File: src/rtl/display_scan_controller.sv
// display_scan_controller
//
// Reads the front buffer of a double-buffered display memory row by row.
// It drives a HUB75-style LED panel using binary-coded modulation: each row is
// shifted out once per bit plane, latched, and then lit for a time that doubles
// with each plane. The block owns the memory's flip select. A buffer swap
// requested by the frame writer is only committed at a frame boundary, so one
// frame never mixes the two buffers.
//
// Ports:
//   clk, rst    system clock, synchronous active-high reset
//   enable      run the scan; sampled in IDLE and at frame boundaries
//   swap_req    writer requests a buffer swap (level or pulse)
//   swap_ack    one-cycle pulse when a swap is committed
//   flip        front-buffer select to the memory
//   rrow, rcol  memory read address; rdata is valid one cycle later
//   rdata       memory read data, one 24-bit {R,G,B} word per segment
//   addr        panel row address
//   rgb         panel data, segment s on bits [3s+2:3s] as {r,g,b}
//   sclk        panel shift clock
//   latch       panel latch pulse
//   oe_n        panel output enable, active low
module display_scan_controller #(
    parameter int segments    = 1,
    parameter int rows        = 8,
    parameter int columns     = 32,
    parameter int width       = 24,
    parameter int depth       = 8,
    parameter int base_cycles = 4
) (
    input  logic                          clk,
    input  logic                          rst,
    input  logic                          enable,
    input  logic                          swap_req,
    output logic                          swap_ack,
    output logic                          flip,
    output logic [$clog2(rows)-1:0]       rrow,
    output logic [$clog2(columns)-1:0]    rcol,
    input  logic [width*segments-1:0]     rdata,
    output logic [$clog2(rows)-1:0]       addr,
    output logic [3*segments-1:0]         rgb,
    output logic                          sclk,
    output logic                          latch,
    output logic                          oe_n
);

    localparam int row_w      = $clog2(rows);
    localparam int col_w      = $clog2(columns);
    localparam int shift_last = 2 * columns + 1;
    localparam int disp_max   = base_cycles << (depth - 1);
    localparam int cnt_max    = (shift_last > disp_max) ? shift_last : disp_max;
    localparam int cnt_w      = $clog2(cnt_max + 1);

    typedef enum logic [1:0] {
        IDLE,
        SHIFT,
        BLANK,
        DISPLAY
    } state_t;

    state_t                state_reg;
    logic [cnt_w-1:0]      cnt_reg;
    logic [row_w-1:0]      row_reg;
    logic [2:0]            plane_reg;
    logic                  pending_reg;
    logic                  flip_reg;
    logic                  swap_ack_reg;
    logic                  oe_n_reg;
    logic                  latch_reg;
    logic                  sclk_reg;
    logic [row_w-1:0]      addr_reg;
    logic [row_w-1:0]      rrow_reg;
    logic [col_w-1:0]      rcol_reg;
    logic [3*segments-1:0] rgb_reg;

    logic [cnt_w-1:0]      cnt_inc;
    logic [cnt_w-1:0]      disp_last;
    logic                  plane_last;
    logic                  row_last;
    logic                  frame_end;
    logic [2:0]            plane_next;
    logic [row_w-1:0]      row_next;
    logic [3*segments-1:0] pix_bits;

    assign cnt_inc   = cnt_reg + cnt_w'(1);
    // Plane p is lit for base_cycles << p clocks; the counter runs 0..len-1.
    assign disp_last = cnt_w'((base_cycles << plane_reg) - 1);

    always_comb begin
        plane_last = (plane_reg == 3'(depth - 1));
        row_last   = (row_reg == row_w'(rows - 1));
        plane_next = plane_last ? 3'd0 : plane_reg + 3'd1;
        row_next   = row_reg;
        if (plane_last) begin
            row_next = row_last ? '0 : row_reg + row_w'(1);
        end
    end

    assign frame_end = plane_last & row_last;

    // Select the current bit plane of each channel for every segment.
    genvar gi;
    generate
        for (gi = 0; gi < segments; gi++) begin : g_seg
            logic [width-1:0] word;
            logic [7:0]       r_ch;
            logic [7:0]       g_ch;
            logic [7:0]       b_ch;
            assign word = rdata[width*gi +: width];
            assign r_ch = word[23:16];
            assign g_ch = word[15:8];
            assign b_ch = word[7:0];
            assign pix_bits[3*gi+2] = r_ch[plane_reg];
            assign pix_bits[3*gi+1] = g_ch[plane_reg];
            assign pix_bits[3*gi]   = b_ch[plane_reg];
        end
    endgenerate

    always_ff @(posedge clk) begin
        if (rst) begin
            state_reg    <= IDLE;
            cnt_reg      <= '0;
            row_reg      <= '0;
            plane_reg    <= '0;
            pending_reg  <= 1'b0;
            flip_reg     <= 1'b0;
            swap_ack_reg <= 1'b0;
            oe_n_reg     <= 1'b1;
            latch_reg    <= 1'b0;
            sclk_reg     <= 1'b0;
            addr_reg     <= '0;
            rrow_reg     <= '0;
            rcol_reg     <= '0;
            rgb_reg      <= '0;
        end else begin
            swap_ack_reg <= 1'b0;
            // Any request is remembered until the next frame boundary.
            pending_reg  <= pending_reg | swap_req;

            case (state_reg)
                IDLE: begin
                    oe_n_reg <= 1'b1;
                    if (enable) begin
                        state_reg <= SHIFT;
                        cnt_reg   <= '0;
                        row_reg   <= '0;
                        plane_reg <= '0;
                        rrow_reg  <= '0;
                        rcol_reg  <= '0;
                        sclk_reg  <= 1'b0;
                    end
                end

                SHIFT: begin
                    // Shift cycle k: rcol = k/2 is issued, so the data for
                    // column c arrives in cycle 2c+1 and is presented on rgb
                    // in cycle 2c+2, with sclk high in cycle 2c+3.
                    if (cnt_reg == cnt_w'(shift_last)) begin
                        state_reg <= BLANK;
                        cnt_reg   <= '0;
                        oe_n_reg  <= 1'b1;
                        sclk_reg  <= 1'b0;
                    end else begin
                        cnt_reg  <= cnt_inc;
                        sclk_reg <= cnt_inc[0] && (cnt_inc >= cnt_w'(2));
                        if (cnt_inc < cnt_w'(2 * columns)) begin
                            rcol_reg <= col_w'(cnt_inc >> 1);
                        end
                        if (!cnt_inc[0] && (cnt_inc >= cnt_w'(2))) begin
                            rgb_reg <= pix_bits;
                        end
                    end
                end

                BLANK: begin
                    cnt_reg <= cnt_inc;
                    if (cnt_reg == cnt_w'(0)) begin
                        latch_reg <= 1'b1;
                        addr_reg  <= row_reg;
                    end else if (cnt_reg == cnt_w'(1)) begin
                        latch_reg <= 1'b0;
                    end else begin
                        state_reg <= DISPLAY;
                        cnt_reg   <= '0;
                        oe_n_reg  <= 1'b0;
                    end
                end

                DISPLAY: begin
                    if (cnt_reg == disp_last) begin
                        oe_n_reg  <= 1'b1;
                        cnt_reg   <= '0;
                        plane_reg <= plane_next;
                        row_reg   <= row_next;
                        rrow_reg  <= row_next;
                        rcol_reg  <= '0;
                        sclk_reg  <= 1'b0;
                        if (frame_end) begin
                            // A request arriving on this very cycle is honoured too.
                            if (pending_reg || swap_req) begin
                                flip_reg     <= ~flip_reg;
                                swap_ack_reg <= 1'b1;
                                pending_reg  <= 1'b0;
                            end
                            state_reg <= enable ? SHIFT : IDLE;
                        end else begin
                            state_reg <= SHIFT;
                        end
                    end else begin
                        cnt_reg <= cnt_inc;
                    end
                end

                default: begin
                    state_reg <= IDLE;
                end
            endcase
        end
    end

    assign swap_ack = swap_ack_reg;
    assign flip     = flip_reg;
    assign rrow     = rrow_reg;
    assign rcol     = rcol_reg;
    assign addr     = addr_reg;
    assign rgb      = rgb_reg;
    assign sclk     = sclk_reg;
    assign latch    = latch_reg;
    assign oe_n     = oe_n_reg;

endmodule
File: config.mk
export PLATFORM = ihp-sg13g2
export DESIGN_NAME = display_scan_controller
export DESIGN_NICKNAME = d
export VERILOG_FILES = /design/src/rtl/display_scan_controller.sv
export SDC_FILE = /design/constraint.sdc
export NUM_CORES = 1
export LEC_CHECK = 0
export BUFFER_PORTS_ARGS = -buffer_cell sg13g2_buf_2
export CAP_MARGIN = 20
export CORE_UTILIZATION = 30
export DETAILED_ROUTE_END_ITERATION = 10
export GPL_TIMING_DRIVEN = 0
export PLACE_DENSITY_LB_ADDON = 0.1
export SYNTH_ARGS = -nofsm -noshare
export SYNTH_HDL_FRONTEND = slang
export SYNTH_SLANG_ARGS = --single-unit
File: constraint.sdc
create_clock -name clk -period 1.75 [get_ports clk]
set_clock_uncertainty 0.15 [all_clocks]
set_input_delay 0.175 -clock clk [delete_from_list [all_inputs] [get_ports clk]]
set_output_delay 0.175 -clock clk [all_outputs]
set_load 0.05 [all_outputs]
# Yosys cells after proc, flatten, opt, wreduce, memory -nomap -nowiden
# Index checks and enable logic that the tools add are counted.
[op_classes] n_addsub=4 mul=0 div_mod_pow=0 n_lt_le_gt_ge=3 eq_ne=16 shifts=1 n_mux=49 bitwise_logic=7 n_reduce_logical=20
[op_table] op="10-bit two-way mux" count=5
[op_table] op="10-bit case mux with 4 select lines" count=1
[op_table] op="5-bit two-way mux" count=4
[op_table] op="1-bit two-way mux" count=19
[op_table] op="3-bit two-way mux" count=6
[op_table] op="5-bit case mux with 3 select lines" count=1
[op_table] op="2-bit inequality test, second input constant" count=7
[op_table] op="3-bit case mux with 2 select lines" count=2
[op_table] op="4-bit AND reduction" count=3
[op_table] op="10-bit by 1-bit adder with 10-bit output, second input constant" count=1
[op_table] op="10-bit by 1-bit equality test with 1-bit output, second input constant" count=1
[op_table] op="10-bit equality test" count=1
[op_table] op="10-bit by 7-bit equality test with 1-bit output, second input constant" count=1
[op_table] op="10-bit by 2-bit greater-or-equal comparator with 1-bit output, second input constant" count=1
[op_table] op="10-bit zero test" count=1
[op_table] op="10-bit by 7-bit < comparator with 1-bit output, second input constant" count=1
[op_table] op="2-bit two-way mux" count=5
[op_table] op="5-bit AND reduction" count=2
[op_table] op="3-bit by 3-bit left shift with 10-bit output, first input constant" count=1
[op_table] op="10-bit by 2-bit subtractor with 10-bit output, second input constant" count=1
[op_table] op="1-bit binary-select mux with 3-bit select" count=3
[op_table] op="3-bit AND reduction" count=3
[op_table] op="2-bit case mux with 4 select lines" count=1
[op_table] op="3-bit by 1-bit adder with 3-bit output, second input constant" count=2
[op_table] op="other kinds (18)" count=27
[totals] regBits=35 latchBits=0 mem_bits_rw=0 mem_bits_ro=0 input_bits=28 output_inout_bits=19 wordCells=113 n_memories=0

# Depth between registers and ports, before layout
# Gate-level depths: netlist of the first run.
[logic_depth] ltp_word=5 ltp_mapped=9 depth_no_buf=6

# Least setup slack after synthesis of the first run
# No wires, ideal clock.
[synth_path] path_kind="reg2reg" start="reg plane_reg[0]" end="reg flip_reg, in the netlist flip" arrival_time_ps=1333 required_ps=1482 slack_ps=148 path_stages_with_launch=8 n_path_buf=1 cell_sequence="dfrbpq_1 -> buf_8 -> or2_1 -> a221oi_1 -> nand4_1 -> nor4_2 -> nand3b_1 -> mux2_1"
[synth_via] elab_chain_cells=4 elab_cells_between_ends=6 classes_between="1 x add/sub; 2 x eq/ne; 1 x shift; 1 x bitwise; 1 x reduce/logical"
[synth_rtl] item="start: declaration" line_no="64" text="logic [2:0] plane_reg;"
[synth_rtl] item="start signal: assignment" line_no="193" text="plane_reg <= plane_next;"
[synth_rtl] item="3-bit by 3-bit left shift with 10-bit output" line_no="87" text="assign disp_last = cnt_w'((base_cycles << plane_reg) - 1);"
[synth_rtl] item="10-bit by 2-bit subtractor with 10-bit output" line_no="87"
[synth_rtl] item="10-bit equality test" line_no="190" text="if (cnt_reg == disp_last) begin"
[synth_rtl] item="4-bit AND reduction (no line) (*)"
[synth_rtl] item="end signal: assignment" line_no="201" text="flip_reg <= ~flip_reg;"
[synth_rtl] item="end: declaration" line_no="66" text="logic flip_reg;"
# Mark *: on every way between the ends. The rest lies on a longest branch, timed or not.
# A chain may end at the register's enable or synchronous reset.

# Final worst setup path of the first run
[layout_path] start="reg plane_reg[0]" end="reg rrow_reg[1], in the netlist rrow[1]"
[layout_via] elab_chain_cells=5 elab_cells_between_ends=7 classes_between="1 x add/sub; 4 x eq/ne; 1 x shift; 1 x reduce/logical"
[layout_rtl] item="3-bit by 3-bit left shift with 10-bit output" line_no="87"
[layout_rtl] item="10-bit by 2-bit subtractor with 10-bit output" line_no="87"
[layout_rtl] item="10-bit equality test" line_no="190"
[layout_rtl] item="3-bit inequality test (no line) / 2-bit inequality test (equally long branches)"
[layout_rtl] item="4-bit AND reduction (no line) (*)"
[layout_rtl] item="end signal: assignment" line_no="195" text="rrow_reg <= row_next;"
[layout_rtl] item="end: declaration" line_no="72" text="logic [row_w-1:0] rrow_reg;"
# Marks and branches as above.

==> results.sh, run 1 <==
export IMPL_status="complete, no violations"
export IMPL_grt_start_max_net_pins=9
export IMPL_rr_worst_depth=10
export IMPL_fin_setup_tns_ns=0
export IMPL_clkSinkCount=35
export IMPL_io_buffers=46
export IMPL_slew_viol_final=0
export IMPL_cp_slowest_cell="dfrbpq_2"
export IMPL_dr_wl_metal4_um=118
export IMPL_grt_pass1_vias=2589
export IMPL_worst_r2r_endpoint="rrow[1]"
export IMPL_hold_viol=0
export IMPL_h_tree_depth=3
export IMPL_r2r_slack_ns=0.08
export IMPL_cp_end_kind="flip-flop"
export IMPL_place_congestion=0.487
export IMPL_pwr_density_cell_nw_per_um2=290
export IMPL_max_stage_delay_ns=0.19
export IMPL_syn_inst=300
export IMPL_start_util=0.309
export IMPL_nFillCells=928
export IMPL_die_area_um2=24100
export IMPL_nNetsFinal=451
export IMPL_cts_buffers=9
export IMPL_dp_hpwl_um=8120
export IMPL_cp_cell_sequence="buf_8 -> or2_1 -> a221oi_1 -> buf_1 -> nand4_1 -> nor4_2 -> buf_4 -> buf_8 -> a21oi_1 -> a21o_1"
export IMPL_wl_um=10600
export IMPL_metal2_length_um=5660
export IMPL_ioPinCount=47
export IMPL_min_path_type="input port to flip-flop"
export IMPL_holdPathStages=4
export IMPL_regArea_um2=1720
export IMPL_grt_use_total=0.0604
export IMPL_worst_pin_slew_ns=0.331
export IMPL_cts_tree="done"
export IMPL_first_pass_iters=4
export IMPL_drive_gt1_frac=0.192
export IMPL_synth_largest_area_cell="dfrbpq_1"
export IMPL_fmax_ghz=0.598
export IMPL_nWellTaps=0
export IMPL_ys_flop_type="dfrbpq_1"
export IMPL_core_area_um2=14100
export IMPL_wl_metal3_um=4770
export IMPL_route_detailed_drc=0
export IMPL_finalCriticalPeriod_ns=1.67
export IMPL_cpMostUsedCell="buf_8"
export IMPL_multiInputGateArea_um2=2410
export IMPL_total_power_w=0.00162
export IMPL_slew_headroom=0.868
export IMPL_power_leakage_nw=548
export IMPL_viasPerCell=5.73
export IMPL_syn_cell_area_um2=4340
export IMPL_dr_total_vias=2441
export IMPL_routedWlPerCell_um=24.8
export IMPL_yosysMostFrequentCell="dfrbpq_1"
export IMPL_die_w_um=155
export IMPL_finalSetupViolCount=0
export IMPL_grt_ovfl_total=0
export IMPL_clk_pin_slew_ns=0.04
export IMPL_synth_avg_cell_area_um2=14.5
export IMPL_cp_arrival_ns=1.64
export IMPL_largest_reg_flops=10
export IMPL_netlist_top_cells_area="dfrbpq_1, nand3_1, mux4_1"
export IMPL_crit_path_max_fanout=8
export IMPL_synth_warnings=1
export IMPL_ys_top_cells_by_count="dfrbpq_1, nor2_1, nand3_1"
export IMPL_ys_ff_latch=35
export IMPL_period_share=0.956
export IMPL_synth_top_area_frac=0.395
export IMPL_clock_latency_ns=0.23
export IMPL_drt_iter0_drc=125
export IMPL_r2r_start="plane_reg[0]"
export IMPL_crit_type="flip-flop to flip-flop"
export IMPL_crit_path_start_kind="flip-flop"
export IMPL_grt_pass1_wl_um=16400
export IMPL_cp_required_ns=1.72
export IMPL_synthToLayoutAreaGrowth_pct=28.6
export IMPL_insertedDiodeCount=0
export IMPL_antenna_found_initial=0
export IMPL_rows=31
export IMPL_hold_path_end="swap_ack"
export IMPL_yosysUniqueCellTypes=30
export IMPL_drv_cap=0
export IMPL_drv_fanout=0
export IMPL_die_y_um=155
export IMPL_ir_worst_vdd_mv=7.74
export IMPL_clockBufferDepth=2
export IMPL_antenna_left=0
export IMPL_root_buffer="buf_4"
export IMPL_seq_area_frac_synth=0.395
export IMPL_worstHoldStart="swap_req"
export IMPL_utilization=0.397
how the worst max path moves through the flow:
stage / slack [ns] / cells after the start / end / start
finish: 0.08 / 10 / rrow[1] / plane_reg[0]
global route: -0.001 / 11 / plane_reg[2] / plane_reg[1]
CTS: 0.005 / 7 / addr[1] / state_reg[1]
detailed placement: -0.40 / 11 / cnt_reg[5] / plane_reg[0]
global placement: -0.11 / 8 / cnt_reg[7] / cnt_reg[4]
floorplan: 0.15 / 7 / flip / plane_reg[0]
worst max-delay path, delay by kind of cell, from the launching register on:
| kind | cells | cell delay [ns] |
|---|---|---|
| buffers and inverters | 4 | 0.46 |
| AOI/OAI and AO/OA | 3 | 0.33 |
| DFF | 1 | 0.19 |
| and+or+nand+nor | 3 | 0.42 |
per-stage QoR:
stage	worst slack, ns	std cells	hold slack, ns	cell area (um^2)
floorplan	0.148	334	0.178	4590
global placement	-0.112	380	0.155	5010
detailed placement	-0.402	397	0.152	5130
CTS	0.00457	423	0.0821	5430
global route	-0.00149	426	0.0862	5590
finish	0.0770	426	0.0924	5590
layout make-up:
type	instances	area share
multi-input combinational	230	0.432
sequential	35	0.308
timing repair buffer	82	0.146
tie	35	0.0455
buffer	15	0.0257
clock buffer	9	0.0234
inverter	15	0.0149
clock inverter	5	0.00487
timing repair:
action                                  CTS  global route
hold buffers                              0             0
endpoints found under the hold margin     0             0
gates resized for setup                  13            22
pin swaps                                 7             8
endpoints found under the setup margin   28            26
setup buffers                            14             5
per-layer routing:
metal	vias to the layer above	share of wire	global-route usage
Metal1	1310	-	-
Metal2	1105	0.54	0.143
Metal3	26	0.45	0.103
Metal4	0	0.011	0
Metal5	-	0	0
report_power, final:
part,internal (W),switching (W)
registers,0.00109,0.00000526
clock network,0.000197,0.000209
logic,0.0000469,0.0000718
cells by family (layout without fill, tap and decap cells):
family | count (synthesis) | in the layout | share of synthesized area
flip-flops | 35 | 35 | 0.395
buffers and inverters | 34 | 126 | 0.0568
XOR/XNOR | 6 | 6 | 0.0201
other | 1 | 35 | 0.00167
multiplexers | 12 | 12 | 0.0777
AND/OR/NAND/NOR | 163 | 163 | 0.339
AO/OA/AOI/OAI | 49 | 49 | 0.110
placed cells by master, fill, tap and decap left out, types with 3 or more instances in the layout:
master / synthesis / layout
buf_2: 2 / 50
buf_1: 15 / 35
tiehi: 1 / 35
dfrbpq_1: 35 / 32
nand3_1: 27 / 27
nor2_1: 28 / 26
nand2_1: 23 / 23
a21oi_1: 20 / 20
inv_1: 15 / 19
o21ai_1: 18 / 18
and2_1: 16 / 15
buf_4: 1 / 15
nor3_1: 14 / 13
nand4_1: 13 / 13
or2_1: 9 / 9
nand2b_1: 9 / 9
nor2b_1: 8 / 8
mux2_1: 6 / 6
and3_1: 6 / 6
mux4_1: 6 / 6
buf_8: 1 / 5
a22oi_1: 5 / 5
xnor2_1: 5 / 5
a21o_1: 4 / 4
nor4_1: 5 / 3
nor4_2: 1 / 3
dfrbpq_2: 0 / 3
(Power assumes the default switching activity.)
==> run 2, diff against run 1 <==
RECOVER_POWER = 50   (was unset)
==> run 2 against run 1 <==
Effect of this change: register-to-register slack barely moved; critical path type unchanged; critical path depth did not move; via count fell by 0.33%; setup slack improved by 0.0013 ns; power barely moved; sequential power barely moved; hold slack improved by 0.00055 ns; global-route usage did not move.
==> results.sh, run 2 (synthesized netlist as in run 1, its figures left out) <==
export IMPL_status="complete, no violations"
export IMPL_start_util=0.309
export IMPL_viasPerCell=5.71
export IMPL_h_tree_depth=3
export IMPL_place_congestion=0.487
export IMPL_worst_pin_slew_ns=0.323
export IMPL_power_net_switching_w=0.000286
export IMPL_fmax_ghz=0.598
export IMPL_combPwrFrac=0.073
export IMPL_cp_required_ns=1.72
export IMPL_insertedDiodeCount=0
export IMPL_nWellTaps=0
export IMPL_grt_pass1_wl_um=16400
export IMPL_switching_share=0.177
export IMPL_pwr_share_seq=0.676
export IMPL_clkSinkCount=35
export IMPL_synthToLayoutAreaGrowth_pct=27.8
export IMPL_r2r_slack_ns=0.08
export IMPL_clk_pin_slew_ns=0.04
export IMPL_crit_type="flip-flop to flip-flop"
export IMPL_p_int_w=0.00133
export IMPL_antenna_left=0
export IMPL_cp_arrival_ns=1.64
export IMPL_grt_use_total=0.0604
export IMPL_pwr_density_cell_nw_per_um2=292
export IMPL_finalCriticalPeriod_ns=1.67
export IMPL_final_common_cell="buf_1"
export IMPL_crit_path_start_kind="flip-flop"
export IMPL_dp_hpwl_um=8120
export IMPL_grt_ovfl_total=0
export IMPL_multiInputGateArea_um2=2410
export IMPL_rr_worst_depth=10
export IMPL_route_detailed_drc=0
export IMPL_r2r_start="plane_reg[0]"
export IMPL_dr_total_vias=2433
export IMPL_crit_path_max_fanout=8
export IMPL_core_area_um2=14100
export IMPL_crit_start="plane_reg[0]"
export IMPL_routedWlPerCell_um=24.6
export IMPL_power_leakage_nw=547
export IMPL_drv_cap=0
export IMPL_fin_setup_tns_ns=0
export IMPL_grt_pass1_vias=2589
export IMPL_ioPinCount=47
export IMPL_slew_headroom=0.871
export IMPL_postCtsHoldBufs=0
export IMPL_largest_reg_flops=10
export IMPL_layout_common_cells="buf_1, tiehi, dfrbpq_1, buf_2, nand3_1"
export IMPL_min_path_type="input port to flip-flop"
export IMPL_critPathCapture="rrow[1]"
export IMPL_regArea_um2=1720
export IMPL_antenna_found_initial=0
export IMPL_drv_fanout=0
export IMPL_die_w_um=155
export IMPL_hold_viol=0
export IMPL_drt_iter0_drc=116
export IMPL_clockBufferDepth=2
export IMPL_rows=31
export IMPL_io_buffers=46
export IMPL_cts_buffers=9
export IMPL_drive_gt1_frac=0.146
export IMPL_cp_end_kind="flip-flop"
export IMPL_wl_um=10500
export IMPL_period_share=0.955
export IMPL_clock_latency_ns=0.23
export IMPL_finalSetupViolCount=0
export IMPL_slew_viol_final=0
export IMPL_hold_slack_ns=0.0929
export IMPL_first_pass_iters=4
export IMPL_die_area_um2=24100
export IMPL_nNetsFinal=451
export IMPL_ir_worst_vdd_mv=4.44
export IMPL_root_buffer="buf_4"
export IMPL_nFillCells=942
export IMPL_worst_r2r_endpoint="rrow[1]"
export IMPL_die_y_um=155
export IMPL_p_clk_frac=0.251
export IMPL_cts_tree="done"
export IMPL_grt_start_max_net_pins=9
[run 2: cell count changes in the layout (fill, tap and decap cells not counted)]
cell	delta
buf_2	-20
buf_1	+20
[run 2: power by group through the flow]
| stage | logic [W] | registers (W) | clock network [W] |
|---|---|---|---|
| floorplan | 0.0000625 | 0.00111 | 0 |
| finish | 0.000117 | 0.00109 | 0.000407 |
| detailed placement | 0.000117 | 0.00111 | 0 |
| CTS | 0.000118 | 0.00109 | 0.000421 |
| global placement | 0.000111 | 0.00111 | 0 |
| global route | 0.000130 | 0.00109 | 0.000461 |
[run 2: how the worst min path moves through the flow]
stage / slack (ns) / cells after the start / from / to
floorplan: 0.18 / 2 / cnt_reg[4] / cnt_reg[4]
global placement: 0.15 / 2 / rgb[0] / rgb[0]
detailed placement: 0.15 / 2 / rgb[1] / rgb[1]
CTS: 0.08 / 4 / enable / sclk
global route: 0.09 / 4 / swap_req / pending_reg
finish: 0.09 / 4 / swap_req / swap_ack
[run 2: what timing repair did]
action                                  4_1_cts  5_1_grt
pin swaps                                     7        8
endpoints found under the setup margin       28       26
setup buffers                                14        5
gates resized for setup                      13       22
[run 2: metrics by stage]
stage                     instance area (um^2)  power, W  utilization  setup WS (ns)  cells
after floorplan                           4590   0.00117            -          0.148    334
after global routing                      5550   0.00168        0.395      -0.000148    426
final                                     5550   0.00162        0.395         0.0783    426
after CTS                                 5430   0.00163        0.386        0.00457    423
after detailed placement                  5130   0.00122        0.365         -0.402    397
after global placement                    5010   0.00122        0.356         -0.112    380
[run 2: area by class of cell]
cell class                 instances  area share
buffer                            15      0.0258
clock buffer                       9      0.0235
clock inverter                     5     0.00490
inverter                          15      0.0150
multi-input combinational        230       0.435
sequential                        35       0.310
tie                               35      0.0458
timing repair buffer              82       0.140
[run 2: critical path, stage by stage, from the launching register on]
cell      delay, ns
dfrbpq_2       0.19
buf_8          0.08
or2_1          0.11
a221oi_1       0.17
buf_1          0.12
nand4_1        0.14
nor4_2         0.17
buf_4          0.18
buf_8          0.08
a21oi_1        0.05
a21o_1         0.11
[run 2: layer usage]
metal,wire [um],vias to the layer above,GRT usage
Metal1,-,1311,-
Metal2,5680,1100,0.143
Metal3,4710,22,0.103
Metal4,94,0,0
Metal5,0,-,0
==> run 3, diff against run 2 <==
GPL_ROUTABILITY_DRIVEN = 0   (was unset)
PLACE_DENSITY = 0.55   (was unset)
PLACE_DENSITY_LB_ADDON = unset   (was 0.1)
==> run 3 against run 2 <==
Effect of this change: combinational power hardly changed; critical endpoint is now plane_reg[1]; critical path type unchanged; global-route usage is 0.33 points lower; clock power is 4% lower; non-clock buffer count is 1 lower.
==> results.sh, run 3 (synthesized netlist as in run 1, its figures left out) <==
export IMPL_cp_arrival_ns=1.63
export IMPL_first_pass_iters=4
export IMPL_cp_end_kind="flip-flop"
export IMPL_grt_pass1_wl_um=15700
export IMPL_clkSinkCount=35
export IMPL_slew_viol_final=0
export IMPL_layout_common_cells="buf_1, buf_2, dfrbpq_1, tiehi, nor2_1"
export IMPL_dp_hpwl_um=7960
export IMPL_crit_path_start_kind="flip-flop"
export IMPL_largest_reg_flops=10
export IMPL_cts_buffers=9
export IMPL_die_area_um2=24100
export IMPL_finalInstanceArea_um2=5450
export IMPL_crit_type="flip-flop to flip-flop"
export IMPL_ioPinCount=47
export IMPL_crit_path_max_fanout=8
export IMPL_cp_required_ns=1.71
export IMPL_antenna_left=0
export IMPL_viasPerCell=5.88
export IMPL_drive_gt1_frac=0.134
export IMPL_rows=31
export IMPL_status="complete, no violations"
export IMPL_slew_headroom=0.877
export IMPL_grt_use_total=0.0571
export IMPL_root_buffer="buf_4"
export IMPL_clock_latency_ns=0.22
export IMPL_metal2_usage=0.143
export IMPL_hold_slack_ns=0.100
export IMPL_final_common_cell="buf_1"
export IMPL_hold_viol=0
export IMPL_grt_pass1_vias=2458
export IMPL_cts_tree="done"
export IMPL_h_tree_depth=3
export IMPL_start_util=0.309
export IMPL_worst_pin_slew_ns=0.309
export IMPL_finalCriticalPeriod_ns=1.67
export IMPL_fmax_ghz=0.597
export IMPL_route_detailed_drc=0
export IMPL_drt_iter0_drc=147
export IMPL_pwr_density_cell_nw_per_um2=294
export IMPL_nWellTaps=0
export IMPL_synthToLayoutAreaGrowth_pct=25.4
export IMPL_wl_um=10200
export IMPL_drv_fanout=0
export IMPL_insertedDiodeCount=0
export IMPL_io_buffers=46
export IMPL_clockBufferDepth=2
export IMPL_power_leakage_nw=557
export IMPL_grt_start_max_net_pins=9
export IMPL_die_y_um=155
export IMPL_nNetsFinal=450
export IMPL_core_area_um2=14100
export IMPL_grt_busiest_layer="Metal2"
export IMPL_clk_pin_slew_ns=0.04
export IMPL_die_w_um=155
export IMPL_grt_use_metal4=0
export IMPL_regArea_um2=1710
export IMPL_drv_cap=0
export IMPL_gr_usage_metal3=0.0915
export IMPL_antenna_found_initial=0
export IMPL_routedWlPerCell_um=24.0
export IMPL_place_area_um2=5130
export IMPL_grt_ovfl_total=0
export IMPL_nFillCells=917
export IMPL_ir_worst_vdd_mv=5.26
export IMPL_period_share=0.957
export IMPL_finalSetupViolCount=0
export IMPL_multiInputGateArea_um2=2410
export IMPL_min_path_type="input port to flip-flop"
export IMPL_dr_total_vias=2500
[run 3: stage by stage]
| step | util | setup slack [ns] | TNS, ns | std cells | power [W] |
|---|---|---|---|---|---|
| after floorplan | - | 0.148 | 0 | 334 | 0.00117 |
| after global placement | 0.356 | -0.0853 | -0.766 | 380 | 0.00121 |
| after detailed placement | 0.365 | -0.344 | -4.13 | 397 | 0.00122 |
| after CTS | 0.381 | 0.0125 | 0 | 416 | 0.00162 |
| after global routing | 0.387 | -0.0404 | -0.285 | 425 | 0.00167 |
| final | 0.387 | 0.0754 | 0 | 425 | 0.00160 |
[run 3: where the power goes]
part           switching (W)  total, W  internal [W]
sequential        0.00000498   0.00109       0.00109
combinational      0.0000708  0.000117     0.0000465
clock               0.000193  0.000390      0.000197
total               0.000269   0.00160       0.00133
[run 3: critical path: stages, from the launching register on]
cell	delay, ns
dfrbpq_1	0.17
buf_1	0.07
buf_1	0.16
a221oi_1	0.17
buf_2	0.13
nand4_1	0.14
nor4_2	0.15
buf_4	0.16
buf_1	0.08
o21ai_1	0.06
a21o_1	0.11
[run 3: what timing repair did]
action,4_1_cts,5_1_grt
setup endpoints to repair,25,29
gates resized for setup,8,11
hold buffers,0,0
pin swaps,5,8
hold endpoints to repair,0,0
setup buffers,6,9
[run 3: final timing paths]
kind / start / endpoint / slack [ns] / cells past startpoint
max: cnt_reg[7] / plane_reg[1] / 0.08 / 10
min: swap_req / pending_reg / 0.10 / 4
max reg2reg: cnt_reg[7] / plane_reg[1] / 0.08 / 10
min reg2reg: rgb[0] / rgb[0] / 0.17 / 2
[run 3: routing by layer]
metal   part of all wire  vias to the layer above  routed length (um)
Metal5                 0                        -                   0
Metal4             0.053                        0                 538
Metal3              0.43                       79                4340
Metal2              0.52                     1113                5310
Metal1                 -                     1308                   -
[run 3: cell type report]
class,count,share of cell area
multi-input combinational,230,0.443
sequential,35,0.315
timing repair buffer,78,0.123
tie,35,0.0466
buffer,18,0.0296
clock buffer,9,0.0240
inverter,15,0.0150
clock inverter,5,0.00500
